--- config.mk ---
export PLATFORM = ihp-sg13g2
export DESIGN_NAME = reg_write_arbiter
export DESIGN_NICKNAME = d
export VERILOG_FILES = /design/src/rtl/reg_write_arbiter.sv
export SDC_FILE = /design/constraint.sdc
export NUM_CORES = 1
export LEC_CHECK = 0
export BUFFER_PORTS_ARGS = -buffer_cell sg13g2_buf_1
export CELL_PAD_IN_SITES_DETAIL_PLACEMENT = 0
export CELL_PAD_IN_SITES_GLOBAL_PLACEMENT = 1
export CORE_UTILIZATION = 46
export CTS_CLUSTER_SIZE = 7
export DETAILED_ROUTE_END_ITERATION = 12
export PLACE_DENSITY_LB_ADDON = 0.1
export SYNTH_ARGS = -nofsm -noshare
export SYNTH_HDL_FRONTEND = slang
export SYNTH_SLANG_ARGS = --single-unit
--- constraint.sdc ---
create_clock -name clk -period 2.75 [get_ports clk]
set_clock_uncertainty 0.15 [all_clocks]
set_input_delay 0.1375 -clock clk [delete_from_list [all_inputs] [get_ports clk]]
set_output_delay 0.1375 -clock clk [all_outputs]
set_load 0.02 [all_outputs]
--- src/rtl/reg_write_arbiter.sv ---
// ---------------------------------------------------------------------------
// reg_write_arbiter
//   Round-robin arbiter and sequencer that shares one DW-bit holding register
//   among NREQ requesters. In IDLE the next requester after the last served one
//   wins. Its word is latched into the holding register, and the design enters
//   HOLD. In HOLD the word is presented downstream with data_valid until one of
//   the following ends the transfer:
//     - data_ack        : completion, pulses done[w]
//     - the winner drops req : abort
//     - TIMEOUT cycles pass  : timeout, pulses timeout_err
//
// Ports
//   clk          system clock, all logic on posedge
//   reset        synchronous active-low reset
//   req          per-requester request, held until done[i] or abort
//   wr_data      flat word bus, requester i on bits [i*DW +: DW]
//   gnt          one-hot grant, high for the whole HOLD
//   done         one-cycle completion pulse to the served requester
//   data_out     shared holding register contents
//   data_valid   data_out is a live transfer awaiting ack
//   data_ack     downstream consumed data_out (ignored outside HOLD)
//   busy         transfer in progress (state != IDLE)
//   timeout_err  one-cycle pulse when a HOLD times out
//   xfer_count   acked transfers since reset, wraps 0xFFFF -> 0
// ---------------------------------------------------------------------------
module reg_write_arbiter #(
    parameter int NREQ    = 4,
    parameter int DW      = 32,
    parameter int TIMEOUT = 255
) (
    input  logic                 clk,
    input  logic                 reset,
    input  logic [NREQ-1:0]      req,
    input  logic [NREQ*DW-1:0]   wr_data,
    output logic [NREQ-1:0]      gnt,
    output logic [NREQ-1:0]      done,
    output logic [DW-1:0]        data_out,
    output logic                 data_valid,
    input  logic                 data_ack,
    output logic                 busy,
    output logic                 timeout_err,
    output logic [15:0]          xfer_count
);

    localparam int          PW      = (NREQ > 1) ? $clog2(NREQ) : 1;
    localparam logic [15:0] TO_LAST = 16'(TIMEOUT - 1);
    localparam logic [PW-1:0] PTR_INIT = PW'(NREQ - 1);

    typedef enum logic {
        IDLE = 1'b0,
        HOLD = 1'b1
    } state_t;

    state_t               state_r, state_s;
    logic [PW-1:0]        ptr_r, ptr_s;
    logic [PW-1:0]        win_r, win_s;
    logic [15:0]          cnt_r, cnt_s;
    logic [15:0]          xfer_r, xfer_s;
    logic [DW-1:0]        data_r, data_s;
    logic [NREQ-1:0]      gnt_r, gnt_s;
    logic [NREQ-1:0]      done_r, done_s;
    logic                 valid_r, valid_s;
    logic                 busy_r, busy_s;
    logic                 tmo_r, tmo_s;

    logic [DW-1:0]        words_s [NREQ];
    logic [PW-1:0]        pick_s;
    logic [PW-1:0]        scan_s;
    logic                 found_s;

    // One-hot decode of a requester index.
    function automatic logic [NREQ-1:0] onehot(input logic [PW-1:0] idx);
        logic [NREQ-1:0] v;
        v      = '0;
        v[idx] = 1'b1;
        return v;
    endfunction

    // Split the flat word bus into per-requester words.
    for (genvar i = 0; i < NREQ; i++) begin : g_words
        assign words_s[i] = wr_data[i*DW +: DW];
    end

    // Round-robin pick: the first set req scanning ptr+1, ptr+2, ... mod NREQ.
    always_comb begin
        found_s = 1'b0;
        pick_s  = '0;
        scan_s  = '0;
        for (int k = 1; k <= NREQ; k++) begin
            scan_s  = PW'((int'(ptr_r) + k) % NREQ);
            pick_s  = (!found_s && req[scan_s]) ? scan_s : pick_s;
            found_s = found_s | req[scan_s];
        end
    end

    // Next-state and next-output logic. Registered values hold by default,
    // and pulses default low.
    always_comb begin
        state_s = state_r;
        ptr_s   = ptr_r;
        win_s   = win_r;
        cnt_s   = cnt_r;
        xfer_s  = xfer_r;
        data_s  = data_r;
        gnt_s   = gnt_r;
        done_s  = '0;
        valid_s = valid_r;
        tmo_s   = 1'b0;
        case (state_r)
            IDLE: begin
                if (found_s) begin
                    // The winner's word is sampled only on this grant edge.
                    win_s   = pick_s;
                    data_s  = words_s[pick_s];
                    gnt_s   = onehot(pick_s);
                    valid_s = 1'b1;
                    cnt_s   = 16'd0;
                    state_s = HOLD;
                end else begin
                    state_s = IDLE;
                end
            end
            HOLD: begin
                if (data_ack) begin
                    // Ack has priority over abort and timeout on the same edge.
                    done_s  = onehot(win_r);
                    xfer_s  = xfer_r + 16'd1;
                    ptr_s   = win_r;
                    gnt_s   = '0;
                    valid_s = 1'b0;
                    state_s = IDLE;
                end else if (!req[win_r]) begin
                    ptr_s   = win_r;
                    gnt_s   = '0;
                    valid_s = 1'b0;
                    state_s = IDLE;
                end else if (cnt_r == TO_LAST) begin
                    tmo_s   = 1'b1;
                    ptr_s   = win_r;
                    gnt_s   = '0;
                    valid_s = 1'b0;
                    state_s = IDLE;
                end else begin
                    cnt_s   = cnt_r + 16'd1;
                end
            end
            default: begin
                gnt_s   = '0;
                valid_s = 1'b0;
                state_s = IDLE;
            end
        endcase
        busy_s = (state_s == HOLD);
    end

    // State and output registers with synchronous active-low reset.
    always_ff @(posedge clk) begin
        if (!reset) begin
            state_r <= IDLE;
            ptr_r   <= PTR_INIT;
            win_r   <= '0;
            cnt_r   <= 16'd0;
            xfer_r  <= 16'd0;
            data_r  <= '0;
            gnt_r   <= '0;
            done_r  <= '0;
            valid_r <= 1'b0;
            busy_r  <= 1'b0;
            tmo_r   <= 1'b0;
        end else begin
            state_r <= state_s;
            ptr_r   <= ptr_s;
            win_r   <= win_s;
            cnt_r   <= cnt_s;
            xfer_r  <= xfer_s;
            data_r  <= data_s;
            gnt_r   <= gnt_s;
            done_r  <= done_s;
            valid_r <= valid_s;
            busy_r  <= busy_s;
            tmo_r   <= tmo_s;
        end
    end

    assign gnt         = gnt_r;
    assign done        = done_r;
    assign data_out    = data_r;
    assign data_valid  = valid_r;
    assign busy        = busy_r;
    assign timeout_err = tmo_r;
    assign xfer_count  = xfer_r;

endmodule

* After elaboration in Yosys (flattened, before gate mapping) *
Cells that the tools add are included.

operators by class
  bitwise operators = 7
  $lt $le $gt $ge = 9
  multiplexer cells = 45
  eq/ne operators = 7
  add/sub/neg operators = 6
  reductions and logical operators = 15

operator list
  operator                                                                      number
  32-bit binary-select mux with 2-bit select                                    1
  16-bit two-way mux                                                            4
  32-bit two-way mux                                                            2
  16-bit by 1-bit adder with 16-bit output, second input constant               2
  16-bit one-hot mux with 2 select lines                                        1
  2-bit by 3-bit less-than comparator with 1-bit output, second input constant  6
  16-bit by 8-bit equality test with 1-bit output, second input constant        1
  1-bit two-way mux                                                             16
  4-bit two-way mux                                                             4
  2-bit two-way mux                                                             7
  1-bit binary-select mux with 2-bit select                                     5
  4-bit one-hot mux with 2 select lines                                         1
  2-bit AND reduction                                                           4
  2-bit != test, second input constant                                          3
  1-bit logical AND                                                             5
  2-bit by 1-bit adder with 2-bit output, second input constant                 2
  2-bit adder, second input constant                                            2
  1-bit demux with 2-bit select                                                 2
  2-bit by 1-bit >= comparator with 1-bit output, second input constant         2
  4-bit by 3-bit != test with 1-bit output, second input constant               1
  1-bit one-hot mux with 2 select lines                                         2
  4-bit AND reduction                                                           1
  4-bit OR reduction                                                            1
  3-bit >= comparator, second input constant                                    1
  other kinds (7)                                                               13

word-level totals
  input bits = 135
  bits in registers = 79
  logic and storage cells = 99

* Longest topological paths before layout *
Gate-level depths: netlist (run 1).

  depth in word-level cells = 14
  depth in mapped cells = 10

* Worst setup path before layout (run 1) *
OpenSTA, ideal clock, no wires.

  path type = register to register
  start = register cnt_r[6]
  end = register cnt_r[0]
  data arrival time = 1047 ps
  stages on the path, launching flop included = 9
  setup slack = 1426 ps
  cell sequence = dfrbpq_1 and4_1 buf_4 and4_2 a21o_1 buf_8 buf_8 nor2_2 o21ai_1

on the way
  word-level cells in the longest chain between the ends = 3

ends and longest elaborated chain
  element                                          line  text
  start, declared                                  57    logic [15:0] cnt_r, cnt_s;
  start signal, assigned                           174   cnt_r <= cnt_s;
  16-bit by 8-bit equality test with 1-bit output  137   end else if (cnt_r == TO_LAST) begin
  2-bit != test (no source line)                   n/a
  4-bit AND reduction (no source line)             n/a

Every way passes these cells.
A chain may end at the register's enable or synchronous reset.

==> results of run 1 <==
==> cells in the mapped netlist (5+ instances only) <==
cell type	n
buf_4	22
nor4_1	5
o21ai_1	82
buf_8	12
buf_2	42
nor2_1	36
and2_1	45
nor3_1	8
nor2b_1	65
inv_1	73
nand3_1	19
nand2_1	19
a221oi_1	129
a21o_1	7
buf_1	39
xor2_1	9
or3_1	35
a21oi_1	72
and4_1	7
and3_1	65
a22oi_1	5
dfrbpq_1	79
xnor2_1	6
nand4_1	9
mux2_1	6
==> registers in the layout, indices dropped and copies added, names as in the netlist <==
| register | count |
|---|---|
| win_r | 2 |
| cnt_r | 16 |
| ptr_r | 2 |
| done | 4 |
| busy | 1 |
| gnt | 4 |
| xfer_count | 16 |
| data_out | 32 |
| timeout_err | 1 |
| data_valid | 1 |
==> layer usage <==
layer / up-vias / part of all wire (%)
Metal4: 0 / 3.2
Metal3: 209 / 47
Metal1: 3963 / -
Metal5: - / 0
Metal2: 3480 / 50
==> worst min path at each step <==
stage	cells past startpoint	endpoint
3_3_place_gp	2	xfer_count[15]
4_1_cts	4	data_out[10]
3_5_place_dp	2	xfer_count[15]
6_report	4	data_out[10]
5_1_grt	4	data_out[27]
2_1_floorplan	1	done[2]
==> kinds of logic (layout without fill, tap and decap cells) <==
group | Yosys count | after routing | share of synthesized area, %
buffers and inverters | 190 | 422 | 13.41
AND/OR/NAND/NOR | 331 | 331 | 26.57
AO/OA/AOI/OAI | 297 | 297 | 26.88
flip-flops | 79 | 79 | 30.23
XOR/XNOR | 15 | 15 | 1.701
other | 1 | 79 | 0.05669
multiplexers | 7 | 7 | 1.148
==> report_power, final <==
group,switching [mW],internal (mW),total [mW]
Sequential,0.0349,1.66,1.70
Clock,0.386,0.871,1.26
Combinational,0.419,0.239,0.658
==> through the flow <==
| stage | power (mW) | instance area [um^2] | util [%] |
|---|---|---|---|
| finish | 3.612 | 15230 | 56.24 |
| floorplan | 2.172 | 13370 | - |
| detailed placement | 2.362 | 14440 | 53.33 |
| global placement | 2.358 | 14440 | 53.33 |
| CTS | 3.634 | 15230 | 56.24 |
| global route | 3.758 | 15230 | 56.24 |
==> layout make-up <==
type | instances | area share (%)
clock inverter | 1 | 0.03575
tie | 79 | 3.766
sequential | 79 | 25.42
inverter | 74 | 2.657
clock buffer | 17 | 4.921
multi-input combinational | 650 | 47.34
timing repair buffer | 330 | 15.86
==> worst max-delay path, stage by stage <==
cell and delay, ps:
dlygate4sd3_1 350, buf_1 190, inv_2 80, nor3_1 180
nand3_1 320, buf_1 230, buf_1 200, a21oi_1 120
or3_1 120
==> impl_metrics.yaml, run 1 <==
critical_path:
  critical_path_class: "in -> reg"
  end_kind: "flop"
  r2r_setup_slack_ps: 930
  critPathLaunch: "reset"
  crit_path_end: "data_out[28]"
  reg2reg_to: "data_out[12]"
  cp-start-kind: "input port"
  worstPathRequired_ps: 2780
  reg2regPathDepth: 9
  reg2reg_from: "ptr_r[1]"
  arrival_ps: 1920
  crit_fanout: 8
sta:
  drv_fanout: 1
  worstMarginPinSlew_ps: 413.8
  hold_viol_final: 0
  period_share_pct: 68.81
  drv_slew: 0
  whs_ps: 47.55
  clock.fmax_mhz: 528.4
  setup_violations: 0
  rsz0062_at_grt: "no"
  setup_ws_ps: 857.6
  tns_ps: 0
  relSlewSlack_pct: 83.50
  min_period_ps: 1892
cts:
  postCtsHoldBufs: 2
  insertion_delay_ps: 300
  cts_num_sinks: 79
  cts_buffers: 17
  ctsLongestPathBuffers: 2
  root_buffer: "buf_8"
  htreeDepth: 4
  cts_setup_buffers: 0
  cts_tree: "built"
  path_clk_slew_ps: 30
  cts.repair.resized: 0
global_route:
  first_global_vias: 7755
  antenna_found_initial: 0
  use_metal3_pct: 17.60
  grt_max_degree: 17
  busiest_layer: "Metal2"
  grtUsagemetal4_pct: 0.1731
  grt_use_metal2_pct: 26.03
  gr-usage-all-layers_pct: 10.73
  grt_pass1_wl_mm: 51.58
  grt_overflow: 0
floorplan:
  core_um2: 27070
  ioPinCount: 194
  die-area_um2: 40730
  tap_cells: 0
  rows: 43
  die_y_um: 201.8
  start_util_pct: 47.29
  die_w_um: 201.8
logic_synthesis:
  ys_ff_latch: 79
  yosysSeqAreaShare_pct: 30.23
  synth_top_area_share_pct: 30.23
  ys.flop_type: "dfrbpq_1"
  synth_cell_type_count: 39
  yosysTopAreaCell: "dfrbpq_1"
  avgSynthCellArea_um2: 13.92
  yosys_warnings: 1
  netlist_area_um2: 12800
  synth_area_leaders: "dfrbpq_1 30%, a221oi_1 15%, and3_1 6.4%, o21ai_1 5.8%, a21oi_1 5.1%"
  synthCells: 920
final_layout:
  num_antenna_cells: 0
  final_cell_mix: "327 x buf_1, 129 x a221oi_1, 82 x o21ai_1, 79 x dfrbpq_1, 79 x tiehi"
  synthToLayoutAreaGrowth_pct: 18.93
  fin_nets: 1366
  fillCellCount: 1615
  final_cell_count_no_fill: 1230
  multi_input_area_um2: 7209
  layout_commonest_cell: "buf_1"
  regArea_um2: 3870
  drive_above_1_share_pct: 2.358
detailed_routing:
  post_drt_wl_per_cell_um: 26.78
  drt-initial-drc-count: 553
  metal2_length_mm: 16.46
  drc: 0
  wl_metal3_mm: 15.42
  antenna_left: 0
  wl_metal4_mm: 1.053
  finalWirelength_mm: 32.94
  route.vias.total: 7652
  drtPass1Iterations: 4
  viasPerCell: 6.221
placement:
  hpwl_mm: 26.97
  place_inst: 1210
  place_congestion: 0.5716
  portBuffers: 193
  place_ws_ps: 893.6
hold_path:
  hp-class: "in -> reg"
  hp-start: "wr_data[106]"
flow_run:
  cap_violations: 0
outcome:
  status: "finished with violations"
  violations: "max-fanout violations"
power_and_ir_drop:
  p_leak_nw: 795.2
  power.density_nw_per_um2: 237.3
  peakVddDrop_mv: 9.068
Note: power is estimated with default switching activity, not from simulation.
==> run 2, diff against run 1 <==
--- a/config.mk
+++ b/config.mk
@@ -8,7 +8,7 @@
 export BUFFER_PORTS_ARGS = -buffer_cell sg13g2_buf_1
 export CELL_PAD_IN_SITES_DETAIL_PLACEMENT = 0
 export CELL_PAD_IN_SITES_GLOBAL_PLACEMENT = 1
-export CORE_UTILIZATION = 46
+export CORE_UTILIZATION = 43
 export CTS_CLUSTER_SIZE = 7
 export DETAILED_ROUTE_END_ITERATION = 12
 export PLACE_DENSITY_LB_ADDON = 0.1
==> constraint.sdc (replaced) <==
create_clock -name clk -period 1.8 [get_ports clk]
set_clock_uncertainty 0.15 [all_clocks]
set_input_delay 0.09 -clock clk [delete_from_list [all_inputs] [get_ports clk]]
set_output_delay 0.09 -clock clk [all_outputs]
set_load 0.02 [all_outputs]
==> impl_metrics.yaml, run 2 (synthesis gave the netlist of run 1 again) <==
outcome:
  status: "finished with violations"
  violations: "max-fanout violations"
cts:
  insertion_delay_ps: 310
  cts_tree: "built"
  htreeDepth: 4
  ctsLongestPathBuffers: 2
  cts_buffers: 17
  cts_num_sinks: 79
  root_buffer: "buf_8"
  cts_setup_buffers: 0
  path_clk_slew_ps: 30
placement:
  placed_area_um2: 14770
  place_inst: 1244
  portBuffers: 193
  place_congestion: 0.5654
  hpwl_mm: 27.00
global_route:
  use_metal3_pct: 17.15
  grt_pass1_wl_mm: 51.90
  grt_use_metal2_pct: 24.95
  grt_max_degree: 17
  antenna_found_initial: 0
  gr-usage-all-layers_pct: 10.35
  grt_overflow: 0
  first_global_vias: 7903
  grtUsagemetal4_pct: 0.04130
  busiest_layer: "Metal2"
critical_path:
  crit_path_end: "data_out[18]"
  cpPeakStageDelay_ps: 380
  worst_path_most_repeated_cell: "buf_1"
  critical_path_class: "in -> reg"
  cp-start-kind: "input port"
  cp_cell_sequence: "dlygate4sd3_1 -> buf_1 -> nor2b_2 -> buf_1 -> buf_2 -> buf_1 -> a221oi_1 -> o21ai_1 -> a21oi_1 -> or3_1"
  reg2reg_from: "ptr_r[1]"
  critPathLaunch: "req[2]"
  arrival_ps: 1680
  reg2reg_to: "data_out[27]"
  worstPathRequired_ps: 1830
  crit_fanout: 8
  cp_slowest_cell: "dlygate4sd3_1"
  end_kind: "flop"
  reg2regPathDepth: 8
  r2r_setup_slack_ps: 240
sta:
  period_share_pct: 91.65
  tns_ps: 0
  relSlewSlack_pct: 87.81
  rsz0062_at_grt: "no"
  min_period_ps: 1650
  whs_ps: 9.743
  clock.fmax_mhz: 606.2
  hold_viol_final: 0
  drv_fanout: 1
  drv_slew: 0
  worstMarginPinSlew_ps: 305.7
  setup_violations: 0
hold_path:
  hp-start: "wr_data[62]"
  hp-class: "in -> reg"
final_layout:
  design_area_um2: 15840
  num_antenna_cells: 0
  largest_register_ffs: 32
  fin_nets: 1417
  layout_commonest_cell: "buf_1"
  final_cell_count_no_fill: 1281
  synthToLayoutAreaGrowth_pct: 23.71
  fillCellCount: 1787
  final_cell_mix: "338 x buf_1, 129 x a221oi_1, 82 x o21ai_1, 79 x dfrbpq_1, 79 x tiehi"
  drive_above_1_share_pct: 4.059
floorplan:
  die_w_um: 207.6
  start_util_pct: 43.80
  die_y_um: 207.6
  core_um2: 29230
  rows: 45
  die-area_um2: 43080
  tap_cells: 0
  ioPinCount: 194
detailed_routing:
  drt-initial-drc-count: 462
  drc: 0
  post_drt_wl_per_cell_um: 26.08
  antenna_left: 0
  route.vias.total: 7792
  viasPerCell: 6.083
  drtPass1Iterations: 5
  finalWirelength_mm: 33.41
power_and_ir_drop:
  p_leak_nw: 894.5
  power.density_nw_per_um2: 353.4
  finalPower_mw: 5.597
  peakVddDrop_mv: 7.526
flow_run:
  cap_violations: 0
run 2: cell count changes in the layout (fill, tap and decap cells not counted), sizes merged:
cell / change
buf: +34
dlygate4sd3: +17
run 2: layout make-up:
cell class	instances	area (um^2)	share of cell area [%]
Multi-Input combinational cell	650	7209	45.51
Timing Repair Buffer	381	3026	19.11
Inverter	74	404.6	2.555
Sequential cell	79	3870	24.44
Tie cell	79	573.4	3.620
Clock buffer	17	749.3	4.731
Clock inverter	1	5.443	0.03437
run 2: critical path: cells and delay by family:
kind	cells	cell delay, ps
simple gates	2	270
compound gates	3	280
buf+inv	5	1030
run 2: where the power goes:
part,total [mW],switching (mW),internal (mW)
registers,2.59,0.0550,2.54
logic,1.07,0.652,0.416
clock network,1.94,0.605,1.33
total,5.60,1.31,4.29
run 2: repair_timing:
item | CTS | global route
hold buffers | 17 | 2
gates resized for setup | 0 | 0
hold endpoints to repair | 25 | 2
run 2: stage by stage:
step / setup slack (ps) / util, %
3_5_place_dp: 253.8 / 50.54
6_report: 150.3 / 54.18
2_1_floorplan: 475.9 / -
4_1_cts: 240.7 / 54.07
5_1_grt: 18.61 / 54.18
3_3_place_gp: 260.0 / 50.54
run 2: worst min-delay path by stage:
stage	end	slack (ps)	cells after the start
after CTS	data_out[30]	0.8	4
final	data_out[30]	10	4
after floorplan	done[2]	40	1
after detailed placement	gnt[0]	150	1
after global placement	xfer_count[15]	140	2
after global routing	data_out[23]	10	6
run 2: per-layer routing:
layer	share of wire, %	routed length, um
Metal4	2.7	904
Metal5	0.0090	3
Metal3	46	15400
Metal2	51	17100
==> run 3, diff against run 2 <==
--- a/config.mk
+++ b/config.mk
@@ -8,7 +8,7 @@
 export BUFFER_PORTS_ARGS = -buffer_cell sg13g2_buf_1
 export CELL_PAD_IN_SITES_DETAIL_PLACEMENT = 0
 export CELL_PAD_IN_SITES_GLOBAL_PLACEMENT = 1
-export CORE_UTILIZATION = 43
+export CORE_UTILIZATION = 39
 export CTS_CLUSTER_SIZE = 7
 export DETAILED_ROUTE_END_ITERATION = 12
 export PLACE_DENSITY_LB_ADDON = 0.1
==> constraint.sdc (replaced) <==
create_clock -name clk -period 1.4 [get_ports clk]
set_clock_uncertainty 0.15 [all_clocks]
set_input_delay 0.07 -clock clk [delete_from_list [all_inputs] [get_ports clk]]
set_output_delay 0.07 -clock clk [all_outputs]
set_load 0.02 [all_outputs]
==> impl_metrics.yaml, run 3 (synthesis gave the netlist of run 1 again) <==
outcome:
  violations: "max-fanout violations, negative setup slack"
  status: "finished with violations"
detailed_routing:
  viasPerCell: 5.955
  antenna_left: 0
  post_drt_wl_per_cell_um: 26.19
  drt-initial-drc-count: 563
  drtPass1Iterations: 4
  drc: 0
  finalWirelength_mm: 36.73
  route.vias.total: 8349
sta:
  rsz0062_at_grt: "yes"
  period_share_pct: 102.0
  setup_violations: 1
  setup_ws_ps: -28.68
  drv_fanout: 1
  hold_viol_final: 0
  min_period_ps: 1429
  drv_slew: 0
  worstMarginPinSlew_ps: 269.9
  whs_ps: 6.235
  tns_ps: -28.68
  clock.fmax_mhz: 699.9
  relSlewSlack_pct: 89.24
power_and_ir_drop:
  p_seq_share_pct: 43.2
  p_comb_share_pct: 23.6
  finalPower_mw: 7.692
  peakVddDrop_mv: 25.51
  clkPwrFrac_pct: 33.2
  internal_power_mw: 5.863
  switching_share_pct: 23.77
  power.density_nw_per_um2: 420.5
  switchingPower_mw: 1.829
  p_leak_nw: 975.4
critical_path:
  cp_slowest_cell: "dfrbpq_2"
  worstPathRequired_ps: 1430
  end_kind: "flop"
  critical_path_class: "reg -> reg"
  crit_fanout: 7
  cp_cell_sequence: "nand2b_1 -> a21o_1 -> buf_4 -> buf_8 -> a221oi_1 -> a21oi_2 -> or3_1"
  arrival_ps: 1460
  cpPeakStageDelay_ps: 200
  cp-start-kind: "flop"
final_layout:
  synthToLayoutAreaGrowth_pct: 42.89
  drive_above_1_share_pct: 11.70
  num_antenna_cells: 0
  final_util_pct: 57.05
  final_cell_mix: "309 x buf_1, 129 x a221oi_1, 82 x o21ai_1, 79 x tiehi, 77 x dfrbpq_1"
  layout_commonest_cell: "buf_1"
  fillCellCount: 1849
  final_cell_count_no_fill: 1402
  largest_register_ffs: 32
  fin_nets: 1538
  multi_input_area_um2: 7281
  regArea_um2: 3874
floorplan:
  die_y_um: 216.2
  core_um2: 32060
  tap_cells: 0
  die-area_um2: 46730
  die_w_um: 216.2
  start_util_pct: 39.93
  ioPinCount: 194
  rows: 47
cts:
  cts_tree: "built"
  root_buffer: "buf_8"
  cts_buffers: 17
  cts_num_sinks: 79
  ctsLongestPathBuffers: 2
  insertion_delay_ps: 300
  htreeDepth: 4
  path_clk_slew_ps: 30
global_route:
  grt_overflow: 0
  first_global_vias: 8585
  busiest_layer: "Metal2"
  use_metal3_pct: 16.52
  grt_pass1_wl_mm: 56.51
  gr-usage-all-layers_pct: 10.22
  antenna_found_initial: 0
  grtUsagemetal4_pct: 0.4013
  grt_max_degree: 17
  grt_use_metal2_pct: 24.85
placement:
  hpwl_mm: 28.68
  place_congestion: 0.5450
  portBuffers: 193
  place_inst: 1283
hold_path:
  hp-class: "in -> reg"
flow_run:
  cap_violations: 0
run 3: cell types whose count changed in the layout (fill, tap and decap cells not counted), sizes merged:
cell / before / now
buf: 379 / 446
dlygate4sd3: 19 / 73
run 3: routing by layer:
metal | vias up | routed length (um)
Metal5 | - | 0
Metal4 | 0 | 1280
Metal3 | 201 | 16630
Metal2 | 3845 | 18820
Metal1 | 4303 | -
run 3: final timing paths:
kind / from / to / slack [ps] / depth (start not counted)
max reg2reg: ptr_r[1] / data_out[24] / -30 / 7
max: ptr_r[1] / data_out[24] / -30 / 7
min: wr_data[97] / data_out[1] / 6 / 4
min reg2reg: gnt[2] / gnt[2] / 160 / 1
run 3: critical path, delay by kind of cell, from the launching register on:
kind / cells / cell delay [ps]
simple gates: 2 / 260
compound gates: 3 / 490
buf+inv: 2 / 210
flops: 1 / 200
run 3: cell type report:
| cell class | instances | share of cell area [%] |
|---|---|---|
| clock buffer | 17 | 4.096 |
| inverter | 74 | 2.222 |
| timing repair buffer | 502 | 29.54 |
| tie | 79 | 3.134 |
| sequential | 79 | 21.18 |
| clock inverter | 1 | 0.02976 |
| multi-input combinational | 650 | 39.80 |
run 3: power by group through the flow:
| stage | sequential, mW | clock (mW) | combinational (mW) |
|---|---|---|---|
| global route | 3.33 | 2.69 | 1.98 |
| detailed placement | 3.35 | 0 | 1.50 |
| finish | 3.32 | 2.55 | 1.82 |
| CTS | 3.32 | 2.60 | 1.65 |
| global placement | 3.35 | 0 | 1.50 |
| floorplan | 3.42 | 0 | 0.851 |
run 3: metrics by stage:
stage	setup slack, ps	cell area, um^2
after global placement	-62.69	15520
after floorplan	75.90	13370
after CTS	-1.982	17510
after global routing	-89.29	18290
after detailed placement	-88.35	15520
final	-28.68	18290
run 3: timing repair:
| action | 4_1_cts | 5_1_grt |
|---|---|---|
| hold buffers | 72 | 1 |
| setup endpoints to repair | 28 | 43 |
| resized for setup | 6 | 72 |
| hold endpoints to repair | 43 | 1 |
| setup buffers | 3 | 25 |
| pin swaps | 4 | 62 |
